**config.mk**
```make
export PLATFORM = asap7
export DESIGN_NAME = ahb3lite_interconnect_slave_port
export DESIGN_NICKNAME = d
export VERILOG_FILES = /design/src/rtl/ahb3lite_interconnect_slave_port.sv
export SDC_FILE = /design/constraint.sdc
export NUM_CORES = 1
export LEC_CHECK = 0
export BUFFER_PORTS_ARGS = -buffer_cell BUFx4_ASAP7_75t_R
export CORE_AREA = 0.8 0.8 13.3 13.5
export CORNER = TC
export CTS_BUF_LIST = BUFx4_ASAP7_75t_R
export CTS_CLUSTER_SIZE = 16
export DETAILED_ROUTE_END_ITERATION = 10
export DIE_AREA = 0 0 14.1 14.3
export PLACE_DENSITY = 0.73
export SYNTH_ARGS = -nofsm -noshare
export SYNTH_HDL_FRONTEND = slang
export SYNTH_SLANG_ARGS = --single-unit
export TNS_END_PERCENT = 50
```
**constraint.sdc**
```tcl
# times in ps, capacitances in fF
create_clock -name HCLK -period 550 [get_ports HCLK]
set_clock_uncertainty 20 [all_clocks]
set_input_delay 0 -clock HCLK [delete_from_list [all_inputs] [get_ports HCLK]]
set_output_delay 0 -clock HCLK [all_outputs]
set_load 3 [all_outputs]
```
**src/rtl/ahb3lite_interconnect_slave_port.sv**
```systemverilog
// ahb3lite_interconnect_slave_port: per-slave priority/round-robin arbiter and address/data mux
// Ports: mst* = per-master requests in and broadcast responses out; slv_* = muxed bus to the slave;
//        mstpriority/can_switch steer arbitration; master_granted is the registered one-hot owner.
module ahb3lite_interconnect_slave_port #(
  parameter int HADDR_SIZE = 32,
  parameter int HDATA_SIZE = 32,
  parameter int MASTERS    = 3
) (
  input  logic                                   HRESETn,
  input  logic                                   HCLK,
  input  logic [MASTERS-1:0][2:0]                mstpriority,
  input  logic [MASTERS-1:0]                     mstHSEL,
  input  logic [MASTERS-1:0][HADDR_SIZE-1:0]     mstHADDR,
  input  logic [MASTERS-1:0][HDATA_SIZE-1:0]     mstHWDATA,
  input  logic [MASTERS-1:0]                     mstHWRITE,
  input  logic [MASTERS-1:0][2:0]                mstHSIZE,
  input  logic [MASTERS-1:0][2:0]                mstHBURST,
  input  logic [MASTERS-1:0][3:0]                mstHPROT,
  input  logic [MASTERS-1:0][1:0]                mstHTRANS,
  input  logic [MASTERS-1:0]                     mstHMASTLOCK,
  input  logic [MASTERS-1:0]                     mstHREADY,
  input  logic [MASTERS-1:0]                     can_switch,
  output logic [MASTERS-1:0]                     master_granted,
  output logic [HDATA_SIZE-1:0]                  mstHRDATA,
  output logic                                   mstHREADYOUT,
  output logic                                   mstHRESP,
  output logic                                   slv_HSEL,
  output logic [HADDR_SIZE-1:0]                  slv_HADDR,
  output logic [HDATA_SIZE-1:0]                  slv_HWDATA,
  output logic                                   slv_HWRITE,
  output logic [2:0]                             slv_HSIZE,
  output logic [2:0]                             slv_HBURST,
  output logic [3:0]                             slv_HPROT,
  output logic [1:0]                             slv_HTRANS,
  output logic                                   slv_HMASTLOCK,
  output logic                                   slv_HREADY,
  input  logic [HDATA_SIZE-1:0]                  slv_HRDATA,
  input  logic                                   slv_HREADYOUT,
  input  logic                                   slv_HRESP
);
  localparam int IW = MASTERS > 1 ? $clog2(MASTERS) : 1;
  logic [MASTERS-1:0] owner_q, owner_d, req;
  logic [IW-1:0] oi, rr_q, rr_d, dp_q, dp_d, win, idx;
  logic [2:0] maxp;
  logic owned, locked, sw;
  always_comb begin
    oi = '0;
    for (int m = 0; m < MASTERS; m++) begin
      req[m] = mstHSEL[m] & (mstHTRANS[m] != 2'b00);
      if (owner_q[m]) oi = IW'(m);
    end
  end
  // Highest requesting priority, then the first master at that level after rr_q.
  // Scanning from the farthest candidate down lets the nearest one overwrite win.
  always_comb begin
    maxp = '0;
    for (int m = 0; m < MASTERS; m++)
      if (req[m] && mstpriority[m] > maxp) maxp = mstpriority[m];
    win = rr_q;
    idx = '0;
    for (int k = MASTERS; k >= 1; k--) begin
      idx = IW'((int'(rr_q) + k) % MASTERS);
      if (req[idx] && mstpriority[idx] == maxp) win = idx;
    end
  end
  assign owned   = |owner_q;
  assign locked  = owned & mstHMASTLOCK[oi] & (mstHTRANS[oi] != 2'b00);
  assign sw      = slv_HREADYOUT & ~locked & (~owned | ~req[oi] | can_switch[oi]);
  assign owner_d = (sw & |req) ? MASTERS'(1) << win : owner_q;
  assign rr_d    = (sw & |req) ? win : rr_q;
  assign dp_d    = slv_HREADYOUT ? oi : dp_q;
  always_ff @(posedge HCLK or negedge HRESETn)
    if (!HRESETn) begin
      owner_q <= '0;
      rr_q    <= IW'(MASTERS - 1);
      dp_q    <= '0;
    end else begin
      owner_q <= owner_d;
      rr_q    <= rr_d;
      dp_q    <= dp_d;
    end
  assign master_granted = owner_q;
  assign slv_HSEL       = owned & mstHSEL[oi];
  assign slv_HADDR      = mstHADDR[oi];
  assign slv_HWRITE     = mstHWRITE[oi];
  assign slv_HSIZE      = mstHSIZE[oi];
  assign slv_HBURST     = mstHBURST[oi];
  assign slv_HPROT      = mstHPROT[oi];
  assign slv_HMASTLOCK  = mstHMASTLOCK[oi];
  assign slv_HTRANS     = owned ? mstHTRANS[oi] : 2'b00;
  assign slv_HREADY     = owned ? mstHREADY[oi] : 1'b1;
  assign slv_HWDATA     = mstHWDATA[dp_q];
  assign mstHRDATA      = slv_HRDATA;
  assign mstHREADYOUT   = slv_HREADYOUT;
  assign mstHRESP       = slv_HRESP;
endmodule

```
# --- Yosys cells after proc, flatten, opt, wreduce, memory -nomap -nowiden ---
# Index checks and enable logic that the tools add are counted.
# W data, S select, Z words.
classes:
  n_eq_ne: 3
  addsub: 3
  mux: 46
  n_reduce_logical: 12
  n_lt_le_gt_ge: 8
  div_mod_pow: 3
  shift: 1
  n_bitwise: 14
op_table:
  columns: ["cell", "count"]
  rows:
  - ["$bmux W32 S2", 2]
  - ["$mod A32 B3 Y32 const B", 3]
  - ["$mux W32", 2]
  - ["$bmux W3 S2", 5]
  - ["$mux W3", 8]
  - ["$bmux W1 S2", 9]
  - ["$lt A2 B3 Y1 const B", 5]
  - ["$mux W2", 6]
  - ["$mux W1", 11]
  - ["$and A1 B1 Y1", 9]
  - ["$eq A3 B3 Y1", 3]
  - ["$bmux W4 S2", 1]
  - ["$reduce_bool A2 Y1", 4]
  - ["$add A2 B2 Y3 const B", 2]
  - ["$gt A3 B3 Y1", 2]
  - ["$logic_and A1 B1 Y1", 6]
  - ["$reduce_or A3 Y1", 2]
  - ["$bmux W2 S2", 1]
  - ["$mux W4", 1]
  - ["$add A2 B1 Y3 const B", 1]
  - ["$gt A3 B1 Y1 const B", 1]
  - ["$not A1 Y1", 3]
  - ["$shl A1 B2 Y3 const A", 1]
  - ["$or A1 B1 Y1", 2]
totals:
  out_inout_bits: 117
  input_bits: 288
  register_bits: 7

# --- Depth between registers and ports, before layout ---
# Gate-level depths: netlist of run 1.
logic_depth:
  ltp_word: 16
  mapped_depth: 12

# --- Least setup slack after synthesis of run 1 ---
# No wires, ideal clock.
synth_timing:
  kind: "register -> register"
  start: "reg rr_q[1]"
  end: "reg owner_q[0] (netlist: master_granted[0])"
  setup_slack_ps: 110.5
  n_path_buf: 2
  required_ps: 521.5
  setup_time_ps: 8.5
  arrival_ps: 410.9
  path_stages_with_launch: 11
  period_less_slack_ps: 439.5
  path_cell_list: "DFFASRHQNx1 BUFx2 BUFx2 OA211x2 AO21x1 OR3x1 AO221x1 AO21x1 OA211x2 OR4x1 OA211x2"
synth_between:
  elab_chain_len: 10
  word_cells_on_any_way: 28
  classes_between: "add/sub: 3; div: 3; eq/ne: 3; shift: 1; mux: 15; reduce/logical: 3"
synth_lines:
  columns: ["element", "line_no", "source"]
  rows:
  - ["start: declaration", "43", "logic [IW-1:0] oi, rr_q, rr_d, dp_q, dp_d, win, idx;"]
  - ["start signal: assignment", "75", "rr_q <= IW'(MASTERS - 1);"]
  - ["start signal: assignment", "79", "rr_q <= rr_d;"]
  - ["$add A2 B2 Y3", "62", "idx = IW'((int'(rr_q) + k) % MASTERS);"]
  - ["$mod A32 B3 Y32", "62", null]
  - ["$bmux W3 S2", "63", "if (req[idx] && mstpriority[idx] == maxp) win = idx;"]
  - ["$mux W3 (implied by the code)", "63", null]
  - ["$eq A3 B3 Y1", "63", null]
  - ["$logic_and A1 B1 Y1", "63", null]
  - ["$mux W2 (2 in a row)", "63", null]
  - ["$mux W2 (*)", "63", null]
  - ["$shl A1 B2 Y3 (*)", "69", "assign owner_d = (sw & |req) ? MASTERS'(1) << win : owner_q;"]
  - ["end signal: assignment", "78", "owner_q <= owner_d;"]
  - ["end: declaration", "42", "logic [MASTERS-1:0] owner_q, owner_d, req;"]
# Mark *: on every way between the ends. The rest lies on a longest branch, timed or not. The select of a mux whose other input is x is not followed.
# A chain may end at the register's enable or synchronous reset.

# --- Final worst setup path of run 1 ---
# Ends and elaborated chain as after synthesis.

==> impl_metrics.json, run 1 <==
{
  "power.leakage_nw": 82.4,
  "yosysWarningCount": 1,
  "num_vias": 6526,
  "diodes": 0,
  "dp_worst_setup_slack_ps": 98.9,
  "violations": "negative hold slack",
  "hold_path_class": "input pin to output pin",
  "drv_cap": 0,
  "r2r-end": "master_granted[0]",
  "cp_data_required_time_ps": 571,
  "yosys_register_bits": 7,
  "synth_cells": 522,
  "irDropWorstVdd_mv": 2.03,
  "drive_above_1_share": 0.686,
  "whs_ps": -0.123,
  "initial_core_util": 0.315,
  "layout_setup_ws_ps": 92.3,
  "grt_pass1_wl_um": 3330,
  "power.density_mw_per_mm2": 8160,
  "drc": 0,
  "fmax_mhz": 2180,
  "finalSetupTns_ps": 0,
  "rsz0062_at_grt": "no",
  "worstSetupStartpoint": "rr_q[1]",
  "yosysTopAreaCell": "AO21x1",
  "synth_top_area_frac": 0.244,
  "tritoncts": "built",
  "ioPinCount": 405,
  "synthArstFlopShare": 1.00,
  "post-cts-setup-buffer-count": 0,
  "yosysMostFrequentCell": "AO21x1",
  "crit_path_end_kind": "register",
  "slew_viol_final": 0,
  "wl_m3_um": 864,
  "dr.pass1.iters": 3,
  "grt_pass1_vias": 6536,
  "ys_types": 34,
  "yosysSeqAreaShare": 0.0531,
  "viasPerCell": 6.82,
  "drt-total-wl_um": 2190,
  "multi_input_area_um2": 40.7,
  "hold_viol_final": 1,
  "dp.cells": 891,
  "core_um2": 158,
  "netlist_area_um2": 49.9,
  "path_class": "register to register",
  "setup_viol": 0,
  "dieArea_um2": 202,
  "num_rows": 47,
  "cts_buffer_depth": 2,
  "ant_nets": 0,
  "fin_area_um2": 87.6,
  "fp.dieW_um": 14.1,
  "drt-m2-wl_um": 683,
  "place_hpwl_um": 1780,
  "htreeDepth": 1,
  "area_delta_synth_final_pct": 75.4,
  "grt.overflow.total": 0,
  "synth_ff_type": "DFFASRHQNx1",
  "max_slew_margin": 0.331,
  "register_area_um2": 2.65,
  "nFillCells": 865,
  "outcome": "finished with violations",
  "min_period_ps": 458,
  "wl_per_cell_um": 2.29,
  "drt_iter0_markers": 119,
  "worstPathArrival_ps": 479,
  "clk_latency_ps": 46,
  "finalNetCount": 1152,
  "tightestPinTransition_ps": 214,
  "crit-reg2reg-launch": "rr_q[1]",
  "cp_max_fo": 30,
  "synthTopCellsByArea": "AO21x1 (24%), AND2x2 (23%), BUFx2 (11%)",
  "cts_root_buf": "BUFx4",
  "reg2reg_slack_ps": 92,
  "cts_buffers": 3,
  "clk_pin_slew_ps": 12,
  "startpoint_type": "register",
  "synth_area_per_cell_um2": 0.0957,
  "portBuffers": 338,
  "die_y_um": 14.3,
  "total_power_mw": 0.715,
  "fin_crit_sh": 0.832,
  "reg2regPathDepth": 11,
  "gp_congestion": 0.574,
  "dr_wl_m4_um": 467,
  "stdcell_count": 957,
  "placed_cell_area_um2": 82.7,
  "grt_usage": 0.128,
  "crit_end": "master_granted[0]",
  "synthTopCellsByCount": "AO21x1 (139), AND2x2 (130), BUFx2 (77)",
  "grt_max_degree": 54,
  "cts_sinks": 7
}
## cell usage in the layout, fill, tap and decap left out, types with 4 or more instances in the layout
cell and count:
NOR2x1 4, BUFx2 62, DFFASRHQNx1 7, OA21x2 17
OR3x1 9, INVx1 17, AND3x1 6, BUFx3 6
TIEHIx1 7, OA211x2 18, NAND2x1 20, AND2x2 130
OAI21x1 7, AOI21x1 5, AO21x1 139, AO221x1 6
AO22x1 33, BUFx4 342
## critical path, cell delays in order (launching register included)
cell and delay, ps:
DFFASRHQNx1 65, BUFx6f 34, NAND2x1 23, OA211x2 29, AO21x1 17, XNOR2x2 36
OR3x1 26, AO221x1 40, AO21x1 26, OA211x2 35, OR4x1 49, OA211x2 44
## per-stage QoR
stage          utilization  hold slack [ps]
2_1_floorplan            -            -46.7
3_3_place_gp         0.522            -19.9
3_5_place_dp         0.522            -19.9
4_1_cts              0.553           0.0200
5_1_grt              0.553            0.486
6_report             0.553           -0.123
## report_power, final
part | internal, mW | switching, mW | leakage [nW]
logic | 0.363 | 0.294 | 80.7
registers | 0.0221 | 0.0169 | 1.18
clock network | 0.0129 | 0.00565 | 0.477
## state kept, by name (all words and copies together), names as in the netlist
name / cells
rr_q: 2
master_granted: 3
dp_q: 2
## worst min path at each step
stage | from | to | slack, ps | cells after the start
after detailed placement | slv_HRDATA[15] | mstHRDATA[15] | -20 | 0
after floorplan | HRESETn | rr_q[1] | -47 | 0
after CTS | slv_HRDATA[30] | mstHRDATA[30] | 0.02 | 1
after global placement | slv_HRDATA[15] | mstHRDATA[15] | -20 | 0
final | slv_HRDATA[30] | mstHRDATA[30] | -0.1 | 1
after global routing | slv_HRDATA[20] | mstHRDATA[20] | 0.5 | 1
## metal layers
metal	track usage	share of wire	vias to the layer above
M3	0.222	0.39	679
M7	0	0	-
M6	0	0	0
M4	0.0989	0.21	210
M2	0.257	0.31	3156
M1	-	-	2481
M5	0.0557	0.081	0
## layout make-up
| cell class | count | area share |
|---|---|---|
| Tie cell | 7 | 0.00350 |
| Sequential cell | 7 | 0.0303 |
| Timing Repair Buffer | 408 | 0.455 |
| Tap cell | 94 | 0.0313 |
| Inverter | 20 | 0.0105 |
| Clock buffer | 4 | 0.00466 |
| Multi-Input combinational cell | 417 | 0.465 |
## cell families after synthesis
group	share of synthesized area
DFF	0.0531
xor gates and xnor gates	0.00964
AOI/OAI and AO/OA	0.484
and+or+nand+nor	0.322
buffers and inverters	0.130
other	0.000876
## repair_timing
action,CTS,global route
endpoints found under the hold margin,42,0
gates resized for setup,0,0
setup endpoints to repair,0,0
hold buffers,62,0
No activity file was read; power rests on OpenSTA's default activity.
==> run 2: changes to the inputs <==
Settings changed: ABC_AREA from default to 1, CORE_AREA 0.8 0.8 13.3 13.5 to 0.8 0.8 13.2 13.4, DIE_AREA 0 0 14.1 14.3 to 0 0 14 14.2, PLACE_DENSITY 0.73 to 0.77.
Clock period 550 ps to 390 ps, I/O delays scaled along.
==> impl_metrics.json, run 2 <==
{
  "outcome": "complete, no violations",
  "finalNetCount": 1176,
  "final_cell_mix": "BUFx4 (339), AO21x1 (85), AO22x1 (77), BUFx2 (63), BUFx3 (49)",
  "yosys_register_bits": 7,
  "final_util": 0.603,
  "cts_root_buf": "BUFx4",
  "crit-reg2reg-launch": "rr_q[0]",
  "num_rows": 46,
  "min_period_ps": 376,
  "synth_cells": 490,
  "worstPathArrival_ps": 384,
  "fin_crit_sh": 0.965,
  "clk_latency_ps": 46,
  "power.density_mw_per_mm2": 13200,
  "synth_area_per_cell_um2": 0.101,
  "synthArstFlopShare": 1.00,
  "slew_viol_final": 0,
  "setup_viol": 0,
  "crit_end": "master_granted[0]",
  "ioPinCount": 405,
  "p_int_mw": 0.621,
  "drt_iter0_markers": 218,
  "dr.pass1.iters": 4,
  "initial_core_util": 0.323,
  "rsz0062_at_grt": "no",
  "worstSetupStartpoint": "rr_q[0]",
  "power.leakage_nw": 82.8,
  "drive_above_1_share": 0.595,
  "synth_top_area_frac": 0.204,
  "ant_nets": 0,
  "cts_buffer_depth": 2,
  "core_um2": 154,
  "synthTopCellsByArea": "AO22x1 (20%), AO21x1 (15%), BUFx2 (9.8%)",
  "reg2reg_slack_ps": 14,
  "total_power_mw": 1.22,
  "grt_max_degree": 35,
  "yosysTopAreaCell": "AO22x1",
  "htreeDepth": 1,
  "largest_reg_flops": 3,
  "crit_path_end_kind": "register",
  "cp_data_required_time_ps": 398,
  "path_class": "register to register",
  "portBuffers": 338,
  "ys_types": 30,
  "fp.dieW_um": 14,
  "cp_max_fo": 6,
  "viasPerCell": 6.94,
  "cts_sinks": 7,
  "r2r-end": "master_granted[0]",
  "tritoncts": "built",
  "num_vias": 6799,
  "synthTopCellsByCount": "AO21x1 (85), AO22x1 (77), BUFx2 (67)",
  "diodes": 0,
  "grt_usage": 0.143,
  "irDropWorstVdd_mv": 3.14,
  "cts_buffers": 3,
  "clk_pin_slew_ps": 13,
  "clkPwrFrac": 0.022,
  "hold_path_class": "input pin to output pin",
  "area_delta_synth_final_pct": 86.4,
  "yosysSeqAreaShare": 0.0535,
  "drt-total-wl_um": 2450,
  "drc": 0,
  "tightestPinTransition_ps": 168,
  "p_sw_mw": 0.597,
  "min_from": "slv_HRDATA[4]",
  "wl_per_cell_um": 2.50,
  "gp_congestion": 0.634,
  "fmax_mhz": 2660,
  "final_common_cell": "BUFx4",
  "grt_pass1_vias": 6696,
  "hold_viol_final": 0,
  "yosysWarningCount": 1,
  "swShare": 0.490,
  "max_slew_margin": 0.476,
  "synth_ff_type": "DFFASRHQNx1",
  "drv_cap": 0,
  "place_hpwl_um": 2040,
  "grt.overflow.total": 0,
  "reg2regPathDepth": 12,
  "die_y_um": 14.2,
  "yosysMostFrequentCell": "AO21x1",
  "p_seq_frac": 0.034,
  "netlist_area_um2": 49.6,
  "dieArea_um2": 199,
  "comb_power_share": 0.944,
  "startpoint_type": "register",
  "grt_pass1_wl_um": 3540
}
run 2: cell type report:
class                           instances  area [um^2]
Clock buffer                            4        0.408
Sequential cell                         7         2.65
Inverter                               42         1.95
Tap cell                               92         2.68
Timing Repair Buffer                  458         44.6
Multi-Input combinational cell        369         40.0
Tie cell                                7        0.306
Fill cell                             822         61.0
run 2: cells by family after synthesis:
| group | Yosys count | synth area share |
|---|---|---|
| other | 1 | 0.000881 |
| DFF | 7 | 0.0535 |
| AOI/OAI and AO/OA | 248 | 0.565 |
| and+or+nand+nor | 118 | 0.222 |
| buffers and inverters | 113 | 0.149 |
| xor gates and xnor gates | 3 | 0.0103 |
run 2: layer usage:
metal,wire (um),global-route usage
M2,730,0.288
M4,532,0.116
M6,2,0
M5,241,0.0620
M3,942,0.244
M7,0,0
run 2: how the worst min path moves through the flow:
stage / end / slack, ps / cells past startpoint
6_report: mstHRDATA[4] / 0.3 / 1
5_1_grt: mstHRDATA[21] / 0.8 / 1
4_1_cts: mstHRDATA[14] / 0.04 / 1
3_5_place_dp: mstHRDATA[20] / -20 / 0
3_3_place_gp: mstHRDATA[20] / -20 / 0
2_1_floorplan: rr_q[1] / -47 / 0
run 2: repair_timing:
action                                  4_1_cts  5_1_grt
endpoints found under the setup margin        0        5
endpoints found under the hold margin        42        0
setup buffers                                 0        4
gates resized for setup                       0       16
hold buffers                                 63        0
run 2: power groups by stage:
stage	clock network, mW	registers (mW)	logic, mW
after floorplan	0	0.0423	0.716
after global placement	0	0.0424	1.11
after detailed placement	0	0.0423	1.11
after CTS	0.0262	0.0422	1.14
after global routing	0.0275	0.0421	1.20
final	0.0263	0.0413	1.15
run 2: worst max-delay path: stages (launching register included):
cell         delay, ps
DFFASRHQNx1         67
BUFx6f              27
NOR2x1              21
NOR2x2              24
BUFx3               27
AO221x1             44
INVx2               19
OAI21x1             14
AOI21x1             29
NAND2x2             16
OAI21x1             16
OAI21x1             16
OAI21x1             15
run 2: stage by stage:
| stage | TNS [ps] | hold slack, ps | cell area, um^2 | std cells | worst slack (ps) |
|---|---|---|---|---|---|
| floorplan | -195 | -46.7 | 49.9 | 496 | -42.8 |
| global placement | -153 | -19.9 | 86.5 | 908 | -34.6 |
| detailed placement | -204 | -19.9 | 86.5 | 908 | -42.7 |
| CTS | 0 | 0.0413 | 91.5 | 975 | 0.204 |
| global route | 0 | 0.778 | 92.5 | 979 | 0.386 |
| finish | 0 | 0.273 | 92.5 | 979 | 13.8 |
==> run 3: changes to the inputs <==
Settings changed: PLACE_DENSITY 0.77 to 0.74.
Clock period 390 ps to 435 ps, I/O delays scaled along.
==> impl_metrics.json, run 3 (same netlist as run 2, synthesis figures left out) <==
{
  "outcome": "complete, no violations",
  "final_cell_mix": "BUFx4 (342), AO21x1 (85), AO22x1 (77), BUFx2 (65), INVx1 (37)",
  "drc": 0,
  "portBuffers": 338,
  "irDropWorstVdd_mv": 2.84,
  "dr.pass1.iters": 4,
  "fmax_mhz": 2430,
  "cts_buffers": 3,
  "crit_path_end_kind": "register",
  "num_vias": 6612,
  "worstPathArrival_ps": 419,
  "path_class": "register to register",
  "hold_viol_final": 0,
  "post-cts-setup-buffer-count": 0,
  "power.leakage_nw": 78.3,
  "ioPinCount": 405,
  "dieArea_um2": 199,
  "max_slew_margin": 0.470,
  "tightestPinTransition_ps": 170,
  "initial_core_util": 0.323,
  "core_um2": 154,
  "wl_per_cell_um": 2.51,
  "finalSetupTns_ps": 0,
  "startpoint_type": "register",
  "grt.overflow.total": 0,
  "cts_sinks": 7,
  "finalNetCount": 1150,
  "cts_root_buf": "BUFx4",
  "fp.dieW_um": 14,
  "diodes": 0,
  "fin_crit_sh": 0.946,
  "slew_viol_final": 0,
  "dp.cells": 884,
  "cp_max_fo": 7,
  "largest_reg_flops": 3,
  "drt_iter0_markers": 139,
  "viasPerCell": 6.94,
  "die_y_um": 14.2,
  "rsz0062_at_grt": "no",
  "layout_setup_ws_ps": 23.3,
  "whs_ps": 0.449,
  "cts_buffer_depth": 2,
  "drv_cap": 0,
  "gp_congestion": 0.610,
  "min_period_ps": 412,
  "cts_resized": 0,
  "setup_viol": 0,
  "place_hpwl_um": 2000,
  "final_util": 0.582,
  "grt_pass1_vias": 6507,
  "power.density_mw_per_mm2": 11700,
  "cp_data_required_time_ps": 442,
  "grt_usage": 0.140,
  "num_rows": 46,
  "drt-total-wl_um": 2390,
  "clk_pin_slew_ps": 13,
  "htreeDepth": 1,
  "stdcell_count": 953,
  "final_common_cell": "BUFx4",
  "drive_above_1_share": 0.571,
  "grt_pass1_wl_um": 3450,
  "area_delta_synth_final_pct": 80.1,
  "hold_path_class": "input pin to output pin",
  "grt_max_degree": 46,
  "ant_nets": 0,
  "tritoncts": "built",
  "dp_worst_setup_slack_ps": -15.4,
  "clk_latency_ps": 46
}
==> run 3: cell types whose count changed in the layout (fill, tap and decap cells not counted), moves of 3 or more <==
| cell | before | now |
|---|---|---|
| BUFx3 | 49 | 27 |
| BUFx6f | 7 | 2 |
| NOR2x1 | 29 | 34 |
| NOR2x2 | 8 | 3 |
| BUFx4f | 4 | 0 |
| BUFx4 | 339 | 342 |
==> run 3: worst paths after layout <==
path	slack [ps]	to	cells after the start	from
max	23	master_granted[1]	13	rr_q[0]
min	0.4	mstHRDATA[21]	1	slv_HRDATA[21]
max reg2reg	23	master_granted[1]	13	rr_q[0]
min reg2reg	62	master_granted[0]	3	master_granted[0]
max in group asynchronous	366	rr_q[1]	5	HRESETn
min in group asynchronous	1	dp_q[1]	5	HRESETn
==> run 3: cell type report <==
type	instances	area [um^2]
inverters	42	1.92
multi-input cells	369	39.6
fillers	829	64.2
repair buffers	432	41.9
clock buffers	4	0.408
tie cells	7	0.306
well taps	92	2.68
flip-flops and latches	7	2.65
==> run 3: repair_timing <==
action	in CTS	in global routing
hold endpoints to repair	42	0
endpoints found under the setup margin	0	0
hold buffers	65	0
==> run 3: worst max-delay path, cell delays in order (launching register included) <==
cell	delay, ps
DFFASRHQNx1	71
INVx1	23
NOR2x1	21
NOR2x1	38
BUFx3	33
AO221x1	39
INVx1	24
OAI21x1	13
AOI21x1	18
NAND2x2	22
NOR2x1	22
INVx2	14
OAI21x1	15
OAI21x1	14
==> run 3: per-stage QoR <==
step	area, um^2	power (mW)
floorplan	49.9	0.680
global placement	84.3	1.01
detailed placement	84.3	1.01
CTS	89.4	1.05
global route	89.4	1.09
finish	89.4	1.05
==> run 3: routing by layer <==
metal  wire [um]  GRT usage  vias up
M2           748      0.286     3239
M6             0          0        0
M3           910      0.237      691
M1             -          -     2451
M5           236     0.0629        2
M4           494      0.108      229
M7             0          0        -
==> run 3: power by group <==
part	internal [mW]	leakage [nW]	switching (mW)
Combinational	0.484	76.6	0.503
Sequential	0.0305	1.22	0.00739
Clock	0.0163	0.477	0.00729
